--- src/rtl/cacheline_burst_arbiter.sv ---
// Cache-line burst arbiter: muxes icache/dcache line misses onto one
// 64-bit burst memory port, splitting writebacks into beats and
// reassembling read beats into a full line. All outputs registered.
module cacheline_burst_arbiter #(
  parameter int unsigned LINE_W  = 256,
  parameter int unsigned BURST_W = 64,
  parameter int unsigned ADDR_W  = 32
) (
  input  logic               clk,
  input  logic               rst,
  input  logic               i_read,
  input  logic [ADDR_W-1:0]  i_addr,
  output logic [LINE_W-1:0]  i_rdata,
  output logic               i_resp,
  input  logic               d_read,
  input  logic               d_write,
  input  logic [ADDR_W-1:0]  d_addr,
  input  logic [LINE_W-1:0]  d_wdata,
  output logic [LINE_W-1:0]  d_rdata,
  output logic               d_resp,
  output logic               pmem_read,
  output logic               pmem_write,
  output logic [ADDR_W-1:0]  pmem_address,
  output logic [BURST_W-1:0] pmem_wdata,
  input  logic [BURST_W-1:0] pmem_rdata,
  input  logic               pmem_resp
);

  localparam int unsigned BEATS = LINE_W / BURST_W;
  localparam int unsigned CNT_W = $clog2(BEATS);
  localparam logic [ADDR_W-1:0] LINE_MASK = ~ADDR_W'(LINE_W / 8 - 1);
  localparam logic [CNT_W-1:0]  LAST_BEAT = CNT_W'(BEATS - 1);

  typedef enum logic [2:0] {IDLE, I_RD, D_RD, D_WR, DONE} state_e;

  state_e             state_q, state_d;
  logic [CNT_W-1:0]   cnt_q, cnt_d;
  logic [ADDR_W-1:0]  addr_q, addr_d;
  logic [LINE_W-1:0]  wline_q, wline_d;
  logic [LINE_W-1:0]  line_q, line_d;
  logic [LINE_W-1:0]  i_rdata_q, i_rdata_d;
  logic [LINE_W-1:0]  d_rdata_q, d_rdata_d;
  logic [BURST_W-1:0] wdata_q, wdata_d;
  logic               rd_q, rd_d;
  logic               wr_q, wr_d;
  logic               i_resp_q, i_resp_d;
  logic               d_resp_q, d_resp_d;

  // Next-state, beat capture and registered-output computation
  always_comb begin
    state_d   = state_q;
    cnt_d     = cnt_q;
    addr_d    = addr_q;
    wline_d   = wline_q;
    line_d    = line_q;
    i_rdata_d = i_rdata_q;
    d_rdata_d = d_rdata_q;
    rd_d      = rd_q;
    wr_d      = wr_q;
    i_resp_d  = 1'b0;
    d_resp_d  = 1'b0;

    unique case (state_q)
      IDLE: begin
        cnt_d = '0;
        if (d_write) begin
          state_d = D_WR;
          wr_d    = 1'b1;
          addr_d  = d_addr & LINE_MASK;
          wline_d = d_wdata;
        end else if (d_read) begin
          state_d = D_RD;
          rd_d    = 1'b1;
          addr_d  = d_addr & LINE_MASK;
        end else if (i_read) begin
          state_d = I_RD;
          rd_d    = 1'b1;
          addr_d  = i_addr & LINE_MASK;
        end
      end
      I_RD, D_RD: begin
        if (pmem_resp) begin
          line_d[BURST_W*cnt_q +: BURST_W] = pmem_rdata;
          cnt_d = cnt_q + CNT_W'(1);
          if (cnt_q == LAST_BEAT) begin
            // Completed line goes straight to the output register so it
            // is valid in the same cycle the resp pulse is high.
            state_d = DONE;
            rd_d    = 1'b0;
            if (state_q == I_RD) begin
              i_rdata_d = line_d;
              i_resp_d  = 1'b1;
            end else begin
              d_rdata_d = line_d;
              d_resp_d  = 1'b1;
            end
          end
        end
      end
      D_WR: begin
        if (pmem_resp) begin
          cnt_d = cnt_q + CNT_W'(1);
          if (cnt_q == LAST_BEAT) begin
            state_d  = DONE;
            wr_d     = 1'b0;
            d_resp_d = 1'b1;
          end
        end
      end
      DONE: begin
        state_d = IDLE;
      end
      default: begin
        state_d = IDLE;
      end
    endcase

    // Write beat tracks the counter so the next beat is presented right
    // after the previous one is accepted.
    wdata_d = wline_d[BURST_W*cnt_d +: BURST_W];
  end

  // State and output registers with synchronous reset
  always_ff @(posedge clk) begin
    if (rst) begin
      state_q   <= IDLE;
      cnt_q     <= '0;
      addr_q    <= '0;
      wline_q   <= '0;
      line_q    <= '0;
      i_rdata_q <= '0;
      d_rdata_q <= '0;
      wdata_q   <= '0;
      rd_q      <= 1'b0;
      wr_q      <= 1'b0;
      i_resp_q  <= 1'b0;
      d_resp_q  <= 1'b0;
    end else begin
      state_q   <= state_d;
      cnt_q     <= cnt_d;
      addr_q    <= addr_d;
      wline_q   <= wline_d;
      line_q    <= line_d;
      i_rdata_q <= i_rdata_d;
      d_rdata_q <= d_rdata_d;
      wdata_q   <= wdata_d;
      rd_q      <= rd_d;
      wr_q      <= wr_d;
      i_resp_q  <= i_resp_d;
      d_resp_q  <= d_resp_d;
    end
  end

  assign i_rdata      = i_rdata_q;
  assign i_resp       = i_resp_q;
  assign d_rdata      = d_rdata_q;
  assign d_resp       = d_resp_q;
  assign pmem_read    = rd_q;
  assign pmem_write   = wr_q;
  assign pmem_address = addr_q;
  assign pmem_wdata   = wdata_q;

endmodule
--- config.mk ---
export PLATFORM = asap7
export DESIGN_NAME = cacheline_burst_arbiter
export DESIGN_NICKNAME = d
export VERILOG_FILES = /design/src/rtl/cacheline_burst_arbiter.sv
export SDC_FILE = /design/constraint.sdc
export NUM_CORES = 2
export LEC_CHECK = 0
export ABC_AREA = 1
export BUFFER_PORTS_ARGS = -buffer_cell BUFx2_ASAP7_75t_R
export CORE_UTILIZATION = 58
export CORNER = BC
export CTS_CLUSTER_SIZE = 24
export DETAILED_ROUTE_END_ITERATION = 8
export GPL_TIMING_DRIVEN = 0
export HOLD_SLACK_MARGIN = 12.0
export PLACE_DENSITY_LB_ADDON = 0.12
export SLEW_MARGIN = 20
export SYNTH_ARGS = -nofsm -noshare
export SYNTH_HDL_FRONTEND = slang
export SYNTH_SLANG_ARGS = --single-unit
--- constraint.sdc ---
# times in ps, capacitances in fF
create_clock -name clk -period 230 [get_ports clk]
set_input_delay 34.5 -clock clk [delete_from_list [all_inputs] [get_ports clk]]
set_output_delay 34.5 -clock clk [all_outputs]
set_load 5 [all_outputs]
==> impl_metrics.env <==
export IMPL_place_gp_congestion=0.626
export IMPL_final_nets=9460
export IMPL_m4_length_um=4230
export IMPL_global_route_wire_length_before_repair_um=38800
export IMPL_cellLeakagePower_nw=681
export IMPL_min_period_over_period=1.06
export IMPL_number_of_iterations_in_the_first_detailed_routing_pass=4
export IMPL_clk_root_buffer_cell="BUFx8"
export IMPL_violations="setup timing"
export IMPL_grt_setup_unrepaired="true"
export IMPL_grt_pass1_vias=64700
export IMPL_vdd_ir_drop_max_mv=10.6
export IMPL_sw_frac_of_total=0.364
export IMPL_timing_clock_skew_ps=11.2
export IMPL_timing_final_setup_violations=470
export IMPL_post_drt_via_cell_ratio=7.71
export IMPL_yosysWarnings=1
export IMPL_global_route_usage_total=0.207
export IMPL_pwr_share_comb=0.393
export IMPL_drive_gt1_frac=0.458
export IMPL_post_cts_clock_slew_at_the_launch_and_capture_registers_of_the_worst_setup_and_hold_paths_ps=23
export IMPL_internal_power_mw=15.8
export IMPL_core_region_area_um2=1350
export IMPL_cts_num_sinks=1124
export IMPL_final_setup_worst_slack_ps=-13.3
export IMPL_area_growth_syn_to_layout_pct=32.0
export IMPL_clock_fmax_mhz=4110
export IMPL_cts_inserted_buffers=57
export IMPL_drt_iter0_markers=1390
export IMPL_critPathArrivalTime_ps=316
export IMPL_ctsLongestPathBuffers=3
export IMPL_worstSkewPairLatency_ps=89
export IMPL_synth_ff_latch_count=1124
export IMPL_worstPathMaxFanout=10
export IMPL_min_delay_path_class="input pin to flip-flop"
export IMPL_total_power_mw=24.8
export IMPL_core_rowCount=136
export IMPL_horizontal_die_dimension_um=38.9
export IMPL_final_core_utilization=0.770
export IMPL_worstSetupStartpointType="flip-flop"
export IMPL_power_switching_mw=9.02
export IMPL_dp_hpwl_um=18200
export IMPL_placement_io_buffers=984
export IMPL_synth_area_top_cells="DFFHQNx1 41%, AOI21x1 14%, NAND2x1 8.9%"
export IMPL_power_clock_fraction=0.230
export IMPL_avgSynthCellArea_um2=0.124
export IMPL_overflow=0
export IMPL_layout_commonest_cell="BUFx2"
export IMPL_mostFrequentLayoutCells="2777 x BUFx2, 1323 x INVx1, 1122 x DFFHQNx1"
export IMPL_fin_setup_tns_ps=-1807
export IMPL_route_antenna_remaining_nets=0
export IMPL_die_height_um=38.9
export IMPL_cts_htree_levels=2
export IMPL_initial_utilization=0.584
export IMPL_grt_max_degree=25
export IMPL_worstHoldPathCells=6
export IMPL_run_status="finished, violations left"
export IMPL_slew_headroom=0.730
export IMPL_setup_worst_path_end_class="flip-flop"
export IMPL_detail_route_drc_violations=0
export IMPL_cp_required_ps=303
export IMPL_dieArea_um2=1510
export IMPL_finalMaxSlewViolations=0
export IMPL_boundaryPins=1002
export IMPL_worst_r2r_path_depth=10
export IMPL_routed_top_layer="M7"
export IMPL_tritoncts_clock_tree="built"
export IMPL_max_cap_violations=0
export IMPL_wl_m3_um=14400
export IMPL_ys_types=28
export IMPL_post_synth_top_area_fraction=0.415
export IMPL_layout_min_cycle_time_ps=243
export IMPL_routedLengthm2_um=8040
export IMPL_routed_wl_um=28900
export IMPL_synth_area_leader_cell="DFFHQNx1"
export IMPL_power_density_cell_area_nw_per_um2=23800
export IMPL_num_antenna_cells=0
export IMPL_sequential_share_of_power=0.377
export IMPL_worst_slew_pin_slew_ps=86.5
export IMPL_routed_wire_length_per_instance_um=3.06
export IMPL_routed_via_count=72900
export IMPL_synthesis_area_um2=790
export IMPL_hold_violations=0
export IMPL_seq_total_area_yosys=0.415
export IMPL_postSynthCellCount=6357
export IMPL_worst_setup_path_type="flip-flop to flip-flop"
cell type report:
type / instances / area [um^2]
Sequential cell: 1124 / 328
Buffer: 479 / 53.3
Fill cell: 5776 / 311
Clock buffer: 91 / 23.6
Timing Repair Buffer: 2653 / 199
Tap cell: 341 / 9.94
Clock inverter: 12 / 1.63
Tie cell: 5 / 0.219
Multi-Input combinational cell: 3422 / 370
Inverter: 1328 / 58.2
timing repair:
item                       in CTS  in global routing
setup buffers                  26                 35
hold endpoints to repair     1121                 16
gates resized for setup       310                293
cloned                         13                 29
setup endpoints to repair     907                883
pin swaps                       9                 27
hold buffers                 1566                 15
final timing paths:
| kind | from | to | slack, ps |
|---|---|---|---|
| max | state_q[0] | pmem_wdata[24] | -13 |
| max reg2reg | state_q[0] | pmem_wdata[24] | -13 |
| min | pmem_rdata[14] | i_rdata[206] | 15 |
| min reg2reg | pmem_read | pmem_read | 38 |
per-stage QoR:
stage                     instance area, um^2  std cells  setup slack [ps]  hold slack [ps]
after floorplan                           791       6361              11.8             35.1
after global placement                    872       7686             -63.5             36.8
after detailed placement                  872       7686             -63.8             37.7
after CTS                                1020       9392             -6.69             8.79
after global routing                     1040       9455             -18.6             12.2
final                                    1040       9455             -13.3             14.8
sequential cells by signal, summed over array words and instances, names as in the netlist:
register and cells:
d_rdata 256, i_rdata 256, line_q 256, wline_q 256, pmem_wdata 64, pmem_address 27, state_q 3, cnt_q 2
d_resp 1, i_resp 1, pmem_read 1, pmem_write 1
cells by family (layout without fill, tap and decap cells):
kind of cell | after synthesis | count (layout) | synth area share
AOI/OAI and AO/OA | 2348 | 2348 | 0.333
other | 1 | 5 | 0.0000553
DFF | 1124 | 1124 | 0.415
xor gates and xnor gates | 1 | 1 | 0.000203
buffers and inverters | 1810 | 4563 | 0.120
and+or+nand+nor | 1073 | 1073 | 0.132
cells in the mapped netlist, drive strengths merged:
library cell and number:
XOR2 1, NAND3 71, AOI22 1, NOR2 76, NAND2 807, AOI221 1
OAI21 462, OA211 283, AND3 3, OA21 567, NOR3 64, OR4 1
INV 1328, AND2 51, BUF 482, DFFHQN 1124, AOI21 944, AO21 90
TIELO 1
routing by layer:
| metal | track usage | up-vias |
|---|---|---|
| M1 | - | 25500 |
| M4 | 0.0758 | 1597 |
| M2 | 0.405 | 38400 |
| M7 | 0.000473 | - |
| M5 | 0.0830 | 53 |
| M3 | 0.444 | 7351 |
| M6 | 0.0000404 | 6 |
worst max-delay path: stages (launching register included):
cell and delay [ps]:
DFFHQNx2 47, BUFx6f 18, NAND2x2 12, NOR2x2 16
NAND2x2 24, BUFx6f 25, BUFx12f 19, NAND2x1 15
AOI21x1 15, OAI21x1 10, AOI21x1 12
power groups by stage:
stage / clock network, mW / logic, mW / registers [mW]
after floorplan: 0 / 6.32 / 9.52
final: 5.69 / 9.75 / 9.34
after detailed placement: 0 / 7.51 / 9.56
after CTS: 5.62 / 8.74 / 9.31
after global placement: 0 / 7.46 / 9.55
after global routing: 5.83 / 9.92 / 9.36
Note: power is estimated with default switching activity, not from simulation.
